--- config.mk ---
export PLATFORM = ihp-sg13g2
export DESIGN_NAME = record_packer_flat
export DESIGN_NICKNAME = d
export VERILOG_FILES = /design/src/rtl/record_packer_pkg.sv /design/src/rtl/record_packer_if.sv /design/src/rtl/record_packer_fifo.sv /design/src/rtl/record_packer.sv /design/src/flat_wrapper.sv
export SDC_FILE = /design/constraint.sdc
export NUM_CORES = 1
export LEC_CHECK = 0
export ABC_CLOCK_PERIOD_IN_PS = 2000
export BUFFER_PORTS_ARGS = -buffer_cell sg13g2_buf_2
export CAP_MARGIN = 20
export CORE_UTILIZATION = 40
export CTS_CLUSTER_SIZE = 8
export DETAILED_ROUTE_END_ITERATION = 16
export PLACE_DENSITY = 0.71
export SLEW_MARGIN = 10
export SYNTH_ARGS = -nofsm -noshare
export SYNTH_HDL_FRONTEND = slang
export SYNTH_SLANG_ARGS = --single-unit
--- constraint.sdc ---
create_clock -name clk -period 2 [get_ports clk]
set_input_delay 0.4 -clock clk [delete_from_list [all_inputs] [get_ports clk]]
set_output_delay 0.4 -clock clk [all_outputs]
set_load 0.02 [all_outputs]
--- src/rtl/record_packer_pkg.sv ---
// Shared types for the record packer: the input-side FSM states and the record format.
package record_packer_pkg;

   typedef enum logic {
      GET_X,
      GET_Y
   } record_packer_sections_e;

   // x is the signed first word of a pair, y the unsigned second word
   typedef struct packed {
      logic signed [31:0] x;
      logic        [31:0] y;
   } record_t;

   localparam int unsigned DEFAULT_DEPTH = 4;
   localparam int unsigned DEFAULT_CNT_W = 16;

endpackage

--- src/rtl/record_packer_if.sv ---
// Word-input and record-output handshake bus of the record packer.
interface record_packer_if #(
   parameter int CNT_W = 16
);
   import record_packer_pkg::*;

   logic [31:0]      word_in;
   logic             word_in_sync;
   logic             word_in_notify;
   record_t          rec_out;
   logic             rec_out_sync;
   logic             rec_out_notify;
   logic [CNT_W-1:0] rec_count;

   modport master (
      output word_in,
      output word_in_sync,
      output rec_out_sync,
      input  word_in_notify,
      input  rec_out,
      input  rec_out_notify,
      input  rec_count
   );

   modport slave (
      input  word_in,
      input  word_in_sync,
      input  rec_out_sync,
      output word_in_notify,
      output rec_out,
      output rec_out_notify,
      output rec_count
   );

endinterface

--- src/rtl/record_packer_fifo.sv ---
// Small circular record buffer; storage is left unreset, the head output reads zero when empty.
module record_fifo
   import record_packer_pkg::*;
#(
   parameter int DEPTH = 4
) (
   input  logic                   clk,
   input  logic                   rst,
   input  logic                   push,
   input  logic                   pop,
   input  record_t                data_in,
   output record_t                data_out,
   output logic [$clog2(DEPTH):0] count,
   output logic                   full,
   output logic                   empty
);

   localparam int PTR_W = $clog2(DEPTH);

   record_t          mem [DEPTH];
   logic [PTR_W-1:0] wr_ptr;
   logic [PTR_W-1:0] rd_ptr;
   logic             push_ok;
   logic             pop_ok;

   assign full    = (count == (PTR_W+1)'(DEPTH));
   assign empty   = (count == '0);
   assign push_ok = push && !full;
   assign pop_ok  = pop && !empty;

   // Pointers are exactly log2(DEPTH) wide so they wrap without extra logic
   always_ff @(posedge clk or posedge rst) begin
      if (rst) begin
         wr_ptr <= '0;
         rd_ptr <= '0;
         count  <= '0;
      end else begin
         if (push_ok) wr_ptr <= wr_ptr + 1'b1;
         if (pop_ok)  rd_ptr <= rd_ptr + 1'b1;
         case ({push_ok, pop_ok})
            2'b10:   count <= count + 1'b1;
            2'b01:   count <= count - 1'b1;
            default: count <= count;
         endcase
      end
   end

   always_ff @(posedge clk) begin
      if (push_ok) mem[wr_ptr] <= data_in;
   end

   assign data_out = empty ? '0 : mem[rd_ptr];

endmodule

--- src/rtl/record_packer.sv ---
// Packs pairs of 32-bit words into records and offers them to the consumer through a FIFO.
module record_packer
   import record_packer_pkg::*;
#(
   parameter int DEPTH = DEFAULT_DEPTH,
   parameter int CNT_W = DEFAULT_CNT_W
) (
   input logic             clk,
   input logic             rst,
   record_packer_if.slave  bus
);

   record_packer_sections_e state;
   record_packer_sections_e state_d;

   logic signed [31:0]     x_hold;
   logic [CNT_W-1:0]       rec_count;
   logic                   word_ready;
   logic                   in_xfer;
   logic                   out_xfer;
   logic                   push;
   record_t                new_rec;
   record_t                head_rec;
   logic [$clog2(DEPTH):0] fifo_count;
   logic                   fifo_full;
   logic                   fifo_empty;

   // An x word only fills the holding register, so GET_X never has to wait for FIFO space
   assign word_ready = (state == GET_X) || !fifo_full;
   assign in_xfer    = word_ready && bus.word_in_sync;
   assign out_xfer   = !fifo_empty && bus.rec_out_sync;
   assign new_rec    = '{x: x_hold, y: bus.word_in};

   always_ff @(posedge clk or posedge rst) begin
      if (rst) begin
         state     <= GET_X;
         x_hold    <= '0;
         rec_count <= '0;
      end else begin
         state <= state_d;
         if ((state == GET_X) && in_xfer) x_hold <= bus.word_in;
         if (out_xfer) rec_count <= rec_count + 1'b1;
      end
   end

   always_comb begin
      state_d = state;
      push    = 1'b0;
      case (state)
         GET_X: begin
            if (in_xfer) state_d = GET_Y;
         end
         GET_Y: begin
            if (in_xfer) begin
               push    = 1'b1;
               state_d = GET_X;
            end
         end
         default: state_d = GET_X;
      endcase
   end

   record_fifo #(
      .DEPTH(DEPTH)
   ) u_fifo (
      .clk     (clk),
      .rst     (rst),
      .push    (push),
      .pop     (out_xfer),
      .data_in (new_rec),
      .data_out(head_rec),
      .count   (fifo_count),
      .full    (fifo_full),
      .empty   (fifo_empty)
   );

   assign bus.word_in_notify = word_ready;
   assign bus.rec_out        = head_rec;
   assign bus.rec_out_notify = (fifo_count != '0);
   assign bus.rec_count      = rec_count;

endmodule

--- src/flat_wrapper.sv ---
// flat-port wrapper written by rule: the top's interface ports become plain ports
module record_packer_flat import record_packer_pkg::*;
#(
   parameter int DEPTH = DEFAULT_DEPTH,
   parameter int CNT_W = DEFAULT_CNT_W
)
  (clk, rst, bus_word_in, bus_word_in_sync, bus_rec_out_sync, bus_word_in_notify, bus_rec_out, bus_rec_out_notify, bus_rec_count);
  record_packer_if #(.CNT_W(CNT_W)) bus_i ();
  input logic clk;
  input logic rst;
  input wire logic [$bits(bus_i.word_in)-1:0] bus_word_in;
  input wire logic [$bits(bus_i.word_in_sync)-1:0] bus_word_in_sync;
  input wire logic [$bits(bus_i.rec_out_sync)-1:0] bus_rec_out_sync;
  output wire logic [$bits(bus_i.word_in_notify)-1:0] bus_word_in_notify;
  output wire logic [$bits(bus_i.rec_out)-1:0] bus_rec_out;
  output wire logic [$bits(bus_i.rec_out_notify)-1:0] bus_rec_out_notify;
  output wire logic [$bits(bus_i.rec_count)-1:0] bus_rec_count;
  assign bus_i.word_in = bus_word_in;
  assign bus_i.word_in_sync = bus_word_in_sync;
  assign bus_i.rec_out_sync = bus_rec_out_sync;
  assign bus_word_in_notify = bus_i.word_in_notify;
  assign bus_rec_out = bus_i.rec_out;
  assign bus_rec_out_notify = bus_i.rec_out_notify;
  assign bus_rec_count = bus_i.rec_count;
  record_packer #(.DEPTH(DEPTH), .CNT_W(CNT_W)) u_core (.clk(clk), .rst(rst), .bus(bus_i));
endmodule
After elaboration in Yosys (flattened, before gate mapping)
Memory sizes are Yosys's and may differ from the RTL's.
Cells that the tools add are included.
Cells by class
  add/sub/neg operators: 5
  equality and inequality tests: 3
  mux-type cells: 8
  bitwise logic cells: 1
  reductions and logical operators: 11
Operator list (number)
  2-to-1 mux 64 bit: 1
  adder 16 x 1 -> 16 bit, second input constant: 1
  one-hot mux 3 bit (2 select lines): 1
  logical AND 1 bit: 5
  2-to-1 mux 1 bit: 5
  adder 2 x 1 -> 2 bit, second input constant: 2
  adder 3 x 1 -> 3 bit, second input constant: 1
  equality test 3 bit, second input constant: 1
  logical NOT 3 bit: 1
  nonzero test 3 bit: 1
  subtractor 3 x 1 -> 3 bit, second input constant: 1
  equality test 2 x 1 -> 1 bit, second input constant: 1
  equality test 2 bit, second input constant: 1
  logical NOT 1 bit: 2
  one-hot mux 1 bit (2 select lines): 1
  nonzero test 2 bit: 1
  logical OR 1 bit: 1
  inverter 1 bit: 1
Word-level totals
  register bits: 56
  bits in writable memories: 256
  input port bits: 36
  output and inout bits: 82
  logic and storage cells: 35
  memories kept: 1
Memories
  u_core.u_fifo.mem: depth 4, width 64, rd ports 1, clocked after memory_dff 0, write ports 1, RTL line record_packer_fifo.sv:20  | record_t mem [DEPTH];

Logic depth before layout (Yosys ltp)
Gate-level depths: netlist (run 1).
  depth in word-level cells: 9
  mapped depth: 8
  mapped depth without buffers: 4

By module
Synthesis (run 1) repeated with hierarchy kept, for this count alone.
Unflattened totals
  cells, all modules: 876
  area total of the unflattened synthesis: 26071.1 µm²
Modules (own cells, without submodules)
  record_fifo: instances 1, cells each 742, area each 22513.1 µm², seq. area each 12884.1 µm²
  record_packer: instances 1, cells each 134, area each 3558.0 µm², seq. area each 2400.5 µm²

Worst setup path before layout (run 1)
Ideal clock, no wire load.
  path kind: register -> output
  start: reg u_core.u_fifo.rd_ptr[0]
  end: out bus_rec_out[54]
  data arrival time: 0.921 ns
  data required time: 1.600 ns
  setup slack: 0.679 ns
  stages on the path, launching flop included: 6
  buffers on the path: 3
  cells stage by stage: dfrbpq_1 > buf_1 > buf_4 > buf_4 > mux4_1 > nor2b_1
On the way
  word-level cells in the longest chain between the ends: 2
RTL lines
  start: declaration: RTL line record_packer_fifo.sv:22  | logic [PTR_W-1:0] rd_ptr;
  start signal: assignment: RTL line record_packer_fifo.sv:39  | if (pop_ok) rd_ptr <= rd_ptr + 1'b1;
  memory read (4 x 64 bit)
  2-to-1 mux 64 bit: RTL line record_packer_fifo.sv:52  | assign data_out = empty ? '0 : mem[rd_ptr];
  end: declaration: RTL line flat_wrapper.sv:15  | output wire logic [$bits(bus_i.rec_out)-1:0] bus_rec_out;
No other way between the ends.

Final worst setup path (run 1)
  start: reg u_core.u_fifo.count[0]
  end: out bus_rec_out[11]
On the way
  word-level cells in the longest chain between the ends: 2
RTL lines
  start: declaration: RTL line record_packer_fifo.sv:13  | output logic [$clog2(DEPTH):0] count,
  start signal: assignment: RTL line record_packer_fifo.sv:41  | 2'b10: count <= count + 1'b1;
  start signal: assignment: RTL line record_packer_fifo.sv:42  | 2'b01: count <= count - 1'b1;
  start signal: assignment: RTL line record_packer_fifo.sv:43  | default: count <= count;
  logical NOT 3 bit: RTL line record_packer_fifo.sv:27  | assign empty = (count == '0);
  2-to-1 mux 64 bit: RTL line record_packer_fifo.sv:52
No other way between the ends.

==> metrics.txt, run 1 <==
violation count after the first detailed-routing iteration=300; Fin Setup TNS=0 ns; Clk Tree Root Cell=buf_8; WL Metal4=around 260 µm; nature of the critical path endpoint=primary output; standard-cell rows=66; residual overflow from global routing=0; number of nets in the layout=~1400; post-synthesis cell area=0.02532 mm²; leading post-synthesis cells by cell area=dfrbpq_1 (60%), mux2_1 (21%), mux4_1 (9.6%), nor2b_1 (2.4%), buf_8 (2.2%); wire length of the first global-routing pass=around 64000 µm; DRC viols=0; sequential group share of total power=0.521; clock power share=0.192; Post-CTS Hold Fix Bufs=0; Avg WL per Cell=31.56 µm; Synth cell types=31; number of max-fanout violations in the final report=0; prevailing post-synth register cell=dfrbpq_1; number of failing hold endpoints at the final stage=0; Syn-to-layout area delta=19.52%; die span in x=roughly 290 µm; instance area after placement=0.02823 mm²; Critical Path RT=1.60 ns; worst r2r src=u_core.u_fifo.count[1]; worst setup skew after layout=a little over 0.006 ns; IO Pins=approximately 120; setup slack of the most critical reg-to-reg path=around 0.43 ns; post-route fraction of the period consumed by the critical path=0.9226; clock tree from TritonCTS=built; TritonRoute pass-1 iters=4; length of routed wiring on Metal2=around 23000 µm; cell count after synthesis=around 870; unrepaired setup endpoints after global routing=no; fill count=3373; combinational power share=0.287; slew at the pin with the worst max-slew slack=0.3057 ns; total of max-cap violations=0; most numerous cell types in the synthesized netlist=dfrbpq_1 (312), mux2_1 (289), nor2b_1 (66); shortest period the worst path allows=about 1.8 ns; ANT nets after route=0; synthesized area divided by synthesized cell count=between 20 and 30 µm²; via count of the routed design=7681; Core Area=between 0.06 and 0.07 mm²; GRT Total Usage=0.06730; sequential fraction of the synthesis area=0.6036; fraction of post-synthesis cell area in the top cell type by area=0.6036; total clock buffers created by CTS=48; CTS HTree Levels=3; Die Height=~290 µm; internal power=about 0.020 W; DR top layer=Metal4; Yosys reg bits=around 310; Worst Path Arrival=1.45 ns; latest clock arrival within the worst-skew pair=about 0.31 ns; normalized max-slew margin=0.8781; Min-Delay Path Class=reg2reg; tap cells=0; most repeated cell in the gate-level netlist after synthesis=dfrbpq_1; maximum root-to-sink buffer count=3; max-slew violation count=0; power spent charging and discharging nets=around 0.0059 W; via count of the first global-routing pass=8677; critical path startpoint=u_core.u_fifo.count[0]; summed area of non-filler cells in the final layout=slightly above 0.03 mm²; Ant. Diodes=0; biggest area consumer among synthesized cells=dfrbpq_1; R2R cell count=7; Setup crit end=bus_rec_out[11]; Clock transition at path regs=around 0.03 ns; largest net degree at the start of global routing=9; final count of negative-setup-slack endpoints=0; sort of element at the start of the critical path=register; CTS Sinks=roughly 310; Pleak=about 2200 nW; initial standard-cell utilization of the core=0.4043; warnings from Yosys=1; area of the die=approximately 0.08 mm²; global placement routability congestion=0.4774; ratio of cells with drive above 1 in the final layout=0.1569; worst vdd rail ir drop=a little over 9000 µV; non-filler instance count after layout=between 1000 and 1500; number of cells on the worst hold path=1; Post-DP HPWL=around 31000 µm; via density per instance=about 5.8; kind of critical path=reg2out; fraction of power spent switching nets=0.2274; R2R Path End=u_core.u_fifo.mem[0][57]; total length of routed Metal3 wires=19260 µm; number of port buffers=around 120; Power Dens Cells=between 800 and 900 mW/mm²; highest attainable clock frequency=approximately 540 MHz; instance count after placement with tap cells included=1283; result of the run=completed; critical path fanouts, max=8; initial antenna violation count=0; Post-Route WL=42040 µm
[power groups by stage]
stage | sequential, W | clock, W | combinational [W]
global placement | 0.0136 | 0 | 0.00750
CTS | 0.0136 | 0.00506 | 0.00763
floorplan | 0.0132 | 0 | 0.00578
global route | 0.0138 | 0.00528 | 0.00809
detailed placement | 0.0136 | 0 | 0.00757
finish | 0.0135 | 0.00498 | 0.00748
[repair_timing]
item,CTS,global route
endpoints found under the hold margin,0,0
setup buffers,0,0
setup endpoints to repair,0,17
gates resized for setup,0,1
[cell families after synthesis]
group | count (synthesis) | share of synthesized area
buffers and inverters | 66 | 0.03797
muxes | 353 | 0.3034
AOI/OAI and AO/OA | 12 | 0.005087
DFF | 312 | 0.6036
and+or+nand+nor | 104 | 0.03883
xor gates and xnor gates | 19 | 0.01089
other | 1 | 0.0002866
[state kept, by name, summed over array words and instances, names as in the netlist]
signal / cells
u_core.bus.rec_count: 16
u_core.u_fifo.wr_ptr: 2
u_core.u_fifo.mem: 256
u_core.state: 1
u_core.x_hold: 32
u_core.u_fifo.count: 3
u_core.u_fifo.rd_ptr: 2
[layout make-up]
type / count / area [µm²] / share of cell area
Inverter: 5 / 27.22 / 0.0008992
Clock buffer: 49 / 2027 / 0.06696
Tie cell: 256 / 1858 / 0.06139
Timing Repair Buffer: 222 / 1992 / 0.06582
Sequential cell: 312 / 15280 / 0.5050
Multi-Input combinational cell: 488 / 9077 / 0.2999
[cells in the final DEF, fill, tap and decap left out, types with 2 or more instances in the layout]
| cell type | count |
|---|---|
| a221oi_1 | 2 |
| buf_16 | 40 |
| buf_2 | 139 |
| nand2_1 | 6 |
| xnor2_1 | 14 |
| nor2b_1 | 66 |
| inv_1 | 5 |
| dfrbpq_1 | 312 |
| nor2_1 | 3 |
| nor2_2 | 2 |
| buf_4 | 11 |
| o21ai_1 | 4 |
| and3_1 | 3 |
| nand4_1 | 6 |
| buf_1 | 69 |
| mux4_1 | 64 |
| nand3_1 | 6 |
| buf_8 | 12 |
| tiehi | 256 |
| or3_1 | 2 |
| mux2_1 | 289 |
| and2_1 | 3 |
| nor3_2 | 2 |
| xor2_1 | 5 |
| a21oi_1 | 4 |
[critical path: stages (launching register included)]
cell and delay [ns]:
dfrbpq_1 0.23, nor3_2 0.19, buf_2 0.24, buf_2 0.15, buf_1 0.16, nor2b_1 0.07, buf_2 0.10
[per-layer routing]
layer,up-vias,GRT usage
Metal1,4151,-
Metal2,3485,0.1615
Metal3,45,0.1121
Metal4,0,0
Metal5,-,0
[worst min-delay path by stage]
stage | slack [ns] | startpoint | endpoint
after floorplan | 0.30 | u_core.u_fifo.mem[1][54] | u_core.u_fifo.mem[1][54]
after global placement | 0.27 | u_core.bus.rec_count[15] | u_core.bus.rec_count[15]
after detailed placement | 0.28 | u_core.bus.rec_count[15] | u_core.bus.rec_count[15]
after CTS | 0.28 | bus_word_in_sync | u_core.state
after global routing | 0.28 | bus_word_in_sync | u_core.state
final | 0.28 | u_core.bus.rec_count[15] | u_core.bus.rec_count[15]
[through the flow]
stage / total power [W] / hold WS (ns) / setup WS (ns) / utilization
floorplan: 0.01895 / 0.2985 / 0.4107 / -
global placement: 0.02106 / 0.2687 / 0.3670 / 0.4508
detailed placement: 0.02121 / 0.2808 / 0.3354 / 0.4508
CTS: 0.02627 / 0.2794 / 0.006356 / 0.4831
global route: 0.02718 / 0.2843 / 0.01088 / 0.4833
finish: 0.02601 / 0.2812 / 0.1548 / 0.4833
No activity file was read; power rests on OpenSTA's default activity.
==> inputs of run 2 (changes only) <==
CORE_MARGIN = 22   (was not set)
==> run 2 against run 1 <==
Effect of this change: sequential share of layout area decreased by 0.13 points; clock power about the same; utilization is essentially flat; register-to-register slack better by 0.13 ns; highest routed layer unchanged.
==> metrics.txt, run 2 (synthesis gave the netlist of run 1 again) <==
result of the run=completed; Post-Route WL=42570 µm (+1.3%); GRT Total Usage=0.06383 (-0.003472); final worst hold slack=0.2809 ns (-0.0003020 ns); initial antenna violation count=0 (unchanged); latest clock arrival within the worst-skew pair=0.31 ns (about the same); Avg WL per Cell=32.03 µm (+1.5%); Power Dens Cells=859.9 mW/mm² (about the same); max-slew violation count=0 (unchanged); global placement routability congestion=0.5168 (+8.3%); number of port buffers=117 (unchanged); Clock transition at path regs=0.02 ns (about the same); total clock buffers created by CTS=48 (unchanged); via count of the first global-routing pass=8820 (+1.6%); number of cells on the worst hold path=1 (unchanged); nature of the critical path endpoint=primary output; ANT nets after route=0 (unchanged); setup slack of the most critical reg-to-reg path=0.56 ns (+0.13 ns); Syn-to-layout area delta=19.83%; Top Registers=u_core.u_fifo.mem (256), u_core.x_hold (32), u_core.bus.rec_count (16); footprint of the multi-input gates=0.009070 mm² (about the same); slew at the pin with the worst max-slew slack=0.3147 ns (+0.009042 ns); IO Pins=118 (unchanged); standard-cell rows=66 (unchanged); instance area after placement=0.02831 mm² (+0.28%); kind of critical path=reg2out; residual overflow from global routing=0 (unchanged); Critical Path Slowest Stage Cell=mux4_1; via count of the routed design=7658 (-0.30%); Core Area=0.06275 mm² (+0.19%); highest attainable clock frequency=539.8 MHz (-0.39%); sequential standard cell area=0.01528 mm² (unchanged); Fin Setup TNS=0 ns (unchanged); clock tree from TritonCTS=built; area of the die=0.08739 mm² (+6.4%); number of flip-flops in the largest register=256 (unchanged); Clk Tree Root Cell=buf_8; Critical Path RT=1.60 ns (about the same); Min-Delay Path Class=reg2reg; summed area of non-filler cells in the final layout=0.03034 mm² (+0.26%); worst stage delay on the critical path=0.31 ns (+0.07 ns); number of failing hold endpoints at the final stage=0 (unchanged); sort of element at the start of the critical path=register; number of max-fanout violations in the final report=0 (unchanged); R2R Path End=u_core.u_fifo.mem[0][17]; Worst Path Arrival=1.45 ns (about the same); maximum root-to-sink buffer count=3 (unchanged); crit path cell chain=buf_8 > buf_2 > mux4_1 > nor2b_1 > buf_2; die span in x=295.6 µm (+3.1%); CTS HTree Levels=3 (unchanged); TritonRoute pass-1 iters=5 (+1); Post-CTS Hold Fix Bufs=0 (unchanged); critical path fanouts, max=8 (unchanged); worst vdd rail ir drop=5757 µV (-38%); number of nets in the layout=1366 (-0.22%); violation count after the first detailed-routing iteration=274 (-8.7%); post-route fraction of the period consumed by the critical path=0.9262 (+0.003601); wire length of the first global-routing pass=65480 µm (+1.8%); WHS Endpoint=u_core.bus.rec_count[15]; Die Height=295.6 µm (+3.1%); end-of-flow core utilization=0.4836 (about the same); Ant. Diodes=0 (unchanged); unrepaired setup endpoints after global routing=no; worst r2r src=u_core.u_fifo.count[0]; CTS Sinks=312 (unchanged); hold path startpoint=u_core.bus.rec_count[15]; total of max-cap violations=0 (unchanged); initial standard-cell utilization of the core=0.4036 (-0.0007716); Post-DP HPWL=32290 µm (+3.1%); DRC viols=0 (unchanged); PnR Total Power=0.02609 W (+0.32%); register with the most flip-flops=u_core.u_fifo.mem; commonest non-fill, non-tap cells in the layout=dfrbpq_1 (312), mux2_1 (289), tiehi (256); most common cell after layout, fill and taps aside=dfrbpq_1; largest net degree at the start of global routing=9 (unchanged); worst setup skew after layout=0.009892 ns (+0.003764 ns); R2R cell count=6 (-1); shortest period the worst path allows=1.852 ns (+0.007202 ns); fill count=3401 (+0.83%); final count of negative-setup-slack endpoints=0 (unchanged); ratio of cells with drive above 1 in the final layout=0.1640 (+0.007126); Pleak=2241 nW (-0.19%); via density per instance=5.762 (about the same); normalized max-slew margin=0.8745 (-0.003606); tap cells=0 (unchanged); most prevalent standard cell on the critical path=buf_2
run 2: repair_timing:
action,CTS,global route
setup endpoints to repair,0,11
gates resized for setup,0,2
setup buffers,0,0
run 2: power by group:
part,internal [W],switching [W]
registers,0.0124,0.00115
clock network,0.00323,0.00174
logic,0.00454,0.00303
run 2: routing by layer:
layer / wire length (µm) / track usage / part of all wire / up-vias
Metal5: 0 / 0 / 0 / -
Metal3: 19720 / 0.1063 / 0.46 / 24
Metal2: 22730 / 0.1537 / 0.53 / 3477
Metal1: - / - / - / 4157
Metal4: 120 / 0 / 0.0028 / 0
run 2: how the worst max path moves through the flow:
stage	endpoint	start	slack [ns]
floorplan	u_core.bus.rec_count[0]	rst	0.41
global placement	bus_rec_out[47]	u_core.u_fifo.rd_ptr[0]	0.38
detailed placement	u_core.u_fifo.mem[2][13]	bus_word_in_sync	0.35
CTS	bus_rec_out[47]	u_core.u_fifo.rd_ptr[0]	0.03
global route	bus_rec_out[34]	u_core.u_fifo.rd_ptr[0]	0.01
finish	bus_rec_out[34]	u_core.u_fifo.rd_ptr[0]	0.15
run 2: critical path, delay by kind of cell, from the launching register on:
family                 cells  cell delay (ns)
muxes                      1             0.31
buffers and inverters      3             0.46
and+or+nand+nor            1             0.09
DFF                        1             0.28
run 2: final cells by class:
class                           count  share of cell area
Clock buffer                       49             0.06679
Inverter                            5           0.0008969
Multi-Input combinational cell    488              0.2989
Sequential cell                   312              0.5037
Tie cell                          256             0.06123
Timing Repair Buffer              219             0.06846
run 2: stage by stage:
step / std cells / setup WS (ns)
after CTS: 1329 / 0.03113
after global placement: 1280 / 0.3758
after global routing: 1329 / 0.01433
final: 1329 / 0.1476
after floorplan: 1122 / 0.4107
after detailed placement: 1280 / 0.3474
==> inputs of run 3 (changes only) <==
ABC_AREA = 1   (was not set)
GPL_ROUTABILITY_DRIVEN = 1   (was not set)
==> run 3 against run 2 <==
Effect of this change: clock power hardly changed; via count is 55% higher; sequential power hardly changed; area after synthesis is 2.3% higher; flip-flop and latch count stayed put; final cell count is 60% higher; die area is 2.0% higher; largest cell class unchanged; critical endpoint is now bus_rec_out[1]; hold slack better by 0.0034 ns.
==> metrics.txt, run 3 <==
Clock transition at path regs=0.03 ns (about the same); WHS Endpoint=u_core.u_fifo.mem[1][44]; highest attainable clock frequency=536.2 MHz (-0.68%); via count of the first global-routing pass=11870 (+35%); internal power=0.01860 W (-7.8%); Min-Delay Path Class=reg2reg; worst r2r src=u_core.u_fifo.count[2]; ratio of cells with drive above 1 in the final layout=0.1071 (-0.05696); DRC viols=0 (unchanged); setup slack of the most critical reg-to-reg path=0.44 ns (-0.12 ns); PnR Total Power=0.02657 W (+1.8%); result of the run=completed; most numerous cell types in the synthesized netlist=o21ai_1 (354), dfrbpq_1 (312), nand2_1 (304); Avg WL per Cell=25.73 µm (-20%); Syn-to-layout area delta=22.37%; largest net degree at the start of global routing=9 (unchanged); Power Dens Cells=837.9 mW/mm² (-2.6%); normalized max-slew margin=0.8611 (-0.01334); CTS HTree Levels=3 (unchanged); number of cells on the worst hold path=2 (+1); die span in x=298.5 µm (+0.99%); clock power share=0.187 (-0.004); number of failing hold endpoints at the final stage=0 (unchanged); number of max-fanout violations in the final report=0 (unchanged); hold path startpoint=u_core.u_fifo.mem[1][44]; total of max-cap violations=0 (unchanged); fraction of post-synthesis cell area in the top cell type by area=0.5898 (-0.01378); warnings from Yosys=1 (unchanged); setup repair bufs after CTS=0 (unchanged); CTS Sinks=312 (unchanged); number of port buffers=117 (unchanged); kind of critical path=reg2out; fraction of power spent switching nets=0.3001 (+0.07310); tap cells=0 (unchanged); portion of netlist area occupied by mux cells=0 (-0.3034); global placement routability congestion=0.4955 (-4.1%); power spent charging and discharging nets=0.007975 W (+35%); final count of negative-setup-slack endpoints=0 (unchanged); sequential fraction of the synthesis area=0.5898 (-0.01378); commonest non-fill, non-tap cells in the layout=o21ai_1 (354), dfrbpq_1 (312), nand2_1 (304); leading post-synthesis cells by cell area=dfrbpq_1 (59%), o21ai_1 (12%), nand2_1 (8.5%), a21oi_1 (4.6%), nand2b_1 (4.5%); Post-CTS Hold Fix Bufs=0 (unchanged); initial standard-cell utilization of the core=0.4022 (-0.001343); Post-DP HPWL=42890 µm (+33%); post-synthesis cell area=0.02592 mm² (+2.3%); max-slew violation count=0 (unchanged); standard-cell rows=67 (+1.5%); Clk Tree Root Cell=buf_8; shortest period the worst path allows=1.865 ns (+0.01267 ns); most repeated cell in the gate-level netlist after synthesis=o21ai_1; final worst slack=0.1349 ns (-0.01267 ns); R2R cell count=9 (+3); worst vdd rail ir drop=28590 µV (+400%); via count of the routed design=11910 (+55%); R2R Path End=u_core.bus.rec_count[15]; share of the synthesized area in compound gates (AO/OA/AOI/OAI)=0.1699 (+0.1648); Die Height=298.5 µm (+0.99%); ANT nets after route=0 (unchanged); TritonRoute pass-1 iters=5 (unchanged); post-synthesis xor/xnor area fraction=0.01064 (-0.0002486); critical path startpoint=u_core.u_fifo.rd_ptr[0]; number of nets in the layout=2157 (+58%); instance count after placement with tap cells included=2071 (+62%); post-route fraction of the period consumed by the critical path=0.9325 (+0.006334); Synth cell types=20 (-35%); cell count after synthesis=1608 (+85%); number of flip-flops in the largest register=256 (unchanged); prevailing post-synth register cell=dfrbpq_1; total length of routed Metal3 wires=22590 µm (+15%); WL Metal4=1656 µm (+1300%); sort of element at the start of the critical path=register; post-synthesis simple-gate area fraction=0.1636 (+0.1248); wire length of the first global-routing pass=82670 µm (+26%); latest clock arrival within the worst-skew pair=0.31 ns (about the same); violation count after the first detailed-routing iteration=546 (+99%); Critical Path RT=1.60 ns (about the same); GRT Total Usage=0.07880 (+0.01497); most common cell after layout, fill and taps aside=o21ai_1; Yosys reg bits=312 (unchanged); worst setup skew after layout=0.009296 ns (-0.0005954 ns); Ant. Diodes=0 (unchanged); Top Registers=u_core.u_fifo.mem (256), u_core.x_hold (32), u_core.bus.rec_count (16); non-filler instance count after layout=2120 (+60%); IO Pins=118 (unchanged); Pleak=2215 nW (-1.1%); register with the most flip-flops=u_core.u_fifo.mem; maximum root-to-sink buffer count=3 (unchanged); worst slack after detailed placement=0.2855 ns (-0.06197 ns); length of routed wiring on Metal2=30310 µm (+33%); nature of the critical path endpoint=primary output; clock tree from TritonCTS=built; critical path fanouts, max=8 (unchanged); initial antenna violation count=0 (unchanged); synthesized area divided by synthesized cell count=16.12 µm² (-45%); slew at the pin with the worst max-slew slack=0.3482 ns (+0.03346 ns); largest family of logic cells by synthesized area=compound AO/OA/AOI/OAI gates; Worst Path Arrival=1.47 ns (+0.02 ns); area of the die=0.08912 mm² (+2.0%); via density per instance=5.617 (-2.5%); biggest area consumer among synthesized cells=dfrbpq_1; combinational power share=0.315 (+0.025); Core Area=0.06443 mm² (+2.7%); sequential group share of total power=0.499 (-0.020); residual overflow from global routing=0 (unchanged); Post-Route WL=54560 µm (+28%); total clock buffers created by CTS=48 (unchanged)
==> run 3: routing by layer <==
layer	part of all wire	global-route usage	vias up
Metal1	-	-	6269
Metal2	0.56	0.2040	5408
Metal3	0.41	0.1191	231
Metal4	0.030	0.001205	0
Metal5	0	0	-
==> run 3: cell families after synthesis <==
logic type             Yosys count
AND/OR/NAND/NOR                528
AO/OA/AOI/OAI                  485
flip-flops                     312
buffers and inverters          263
XOR/XNOR                        19
other                            1
==> run 3: worst max path at each step <==
stage | end | slack, ns | depth (start not counted)
after detailed placement | u_core.u_fifo.mem[1][39] | 0.29 | 9
after floorplan | u_core.bus.rec_count[0] | 0.41 | 1
after CTS | bus_rec_out[21] | 0.01 | 7
after global routing | bus_rec_out[24] | -0.006 | 8
after global placement | bus_rec_out[23] | 0.31 | 9
final | bus_rec_out[1] | 0.13 | 7
==> run 3: critical path, cell delays in order (launching register included) <==
cell      delay [ns]
dfrbpq_1        0.26
inv_4           0.09
buf_2           0.12
buf_1           0.13
a21oi_1         0.10
o21ai_1         0.08
a21oi_1         0.21
buf_2           0.17
==> run 3: cell type report <==
| class | count | area, µm² |
|---|---|---|
| inverters | 147 | 805.6 |
| repair buffers | 324 | 2758 |
| flip-flops and latches | 312 | 15280 |
| multi-input cells | 1032 | 8979 |
| tie cells | 256 | 1858 |
| clock buffers | 49 | 2027 |
| fillers | 3759 | 32720 |
==> run 3: power groups by stage <==
| stage | Combinational [W] | Sequential, W | Clock, W |
|---|---|---|---|
| floorplan | 0.00507 | 0.0130 | 0 |
| global placement | 0.00819 | 0.0132 | 0 |
| detailed placement | 0.00837 | 0.0133 | 0 |
| CTS | 0.00845 | 0.0133 | 0.00501 |
| global route | 0.00940 | 0.0135 | 0.00523 |
| finish | 0.00836 | 0.0132 | 0.00496 |
==> run 3: through the flow <==
stage | utilization | TNS [ns] | hold slack [ns] | cell area (µm²)
2_1_floorplan | - | 0 | 0.2605 | 27770
3_3_place_gp | 0.4592 | 0 | 0.2748 | 29590
3_5_place_dp | 0.4592 | 0 | 0.2760 | 29590
4_1_cts | 0.4909 | 0 | 0.2714 | 31630
5_1_grt | 0.4922 | -0.008813 | 0.2624 | 31710
6_report | 0.4922 | 0 | 0.2842 | 31710
==> run 3: what timing repair did <==
item                                    4_1_cts  5_1_grt
gates cloned                                  0        0
gates resized for setup                       4       25
endpoints found under the setup margin       20       40
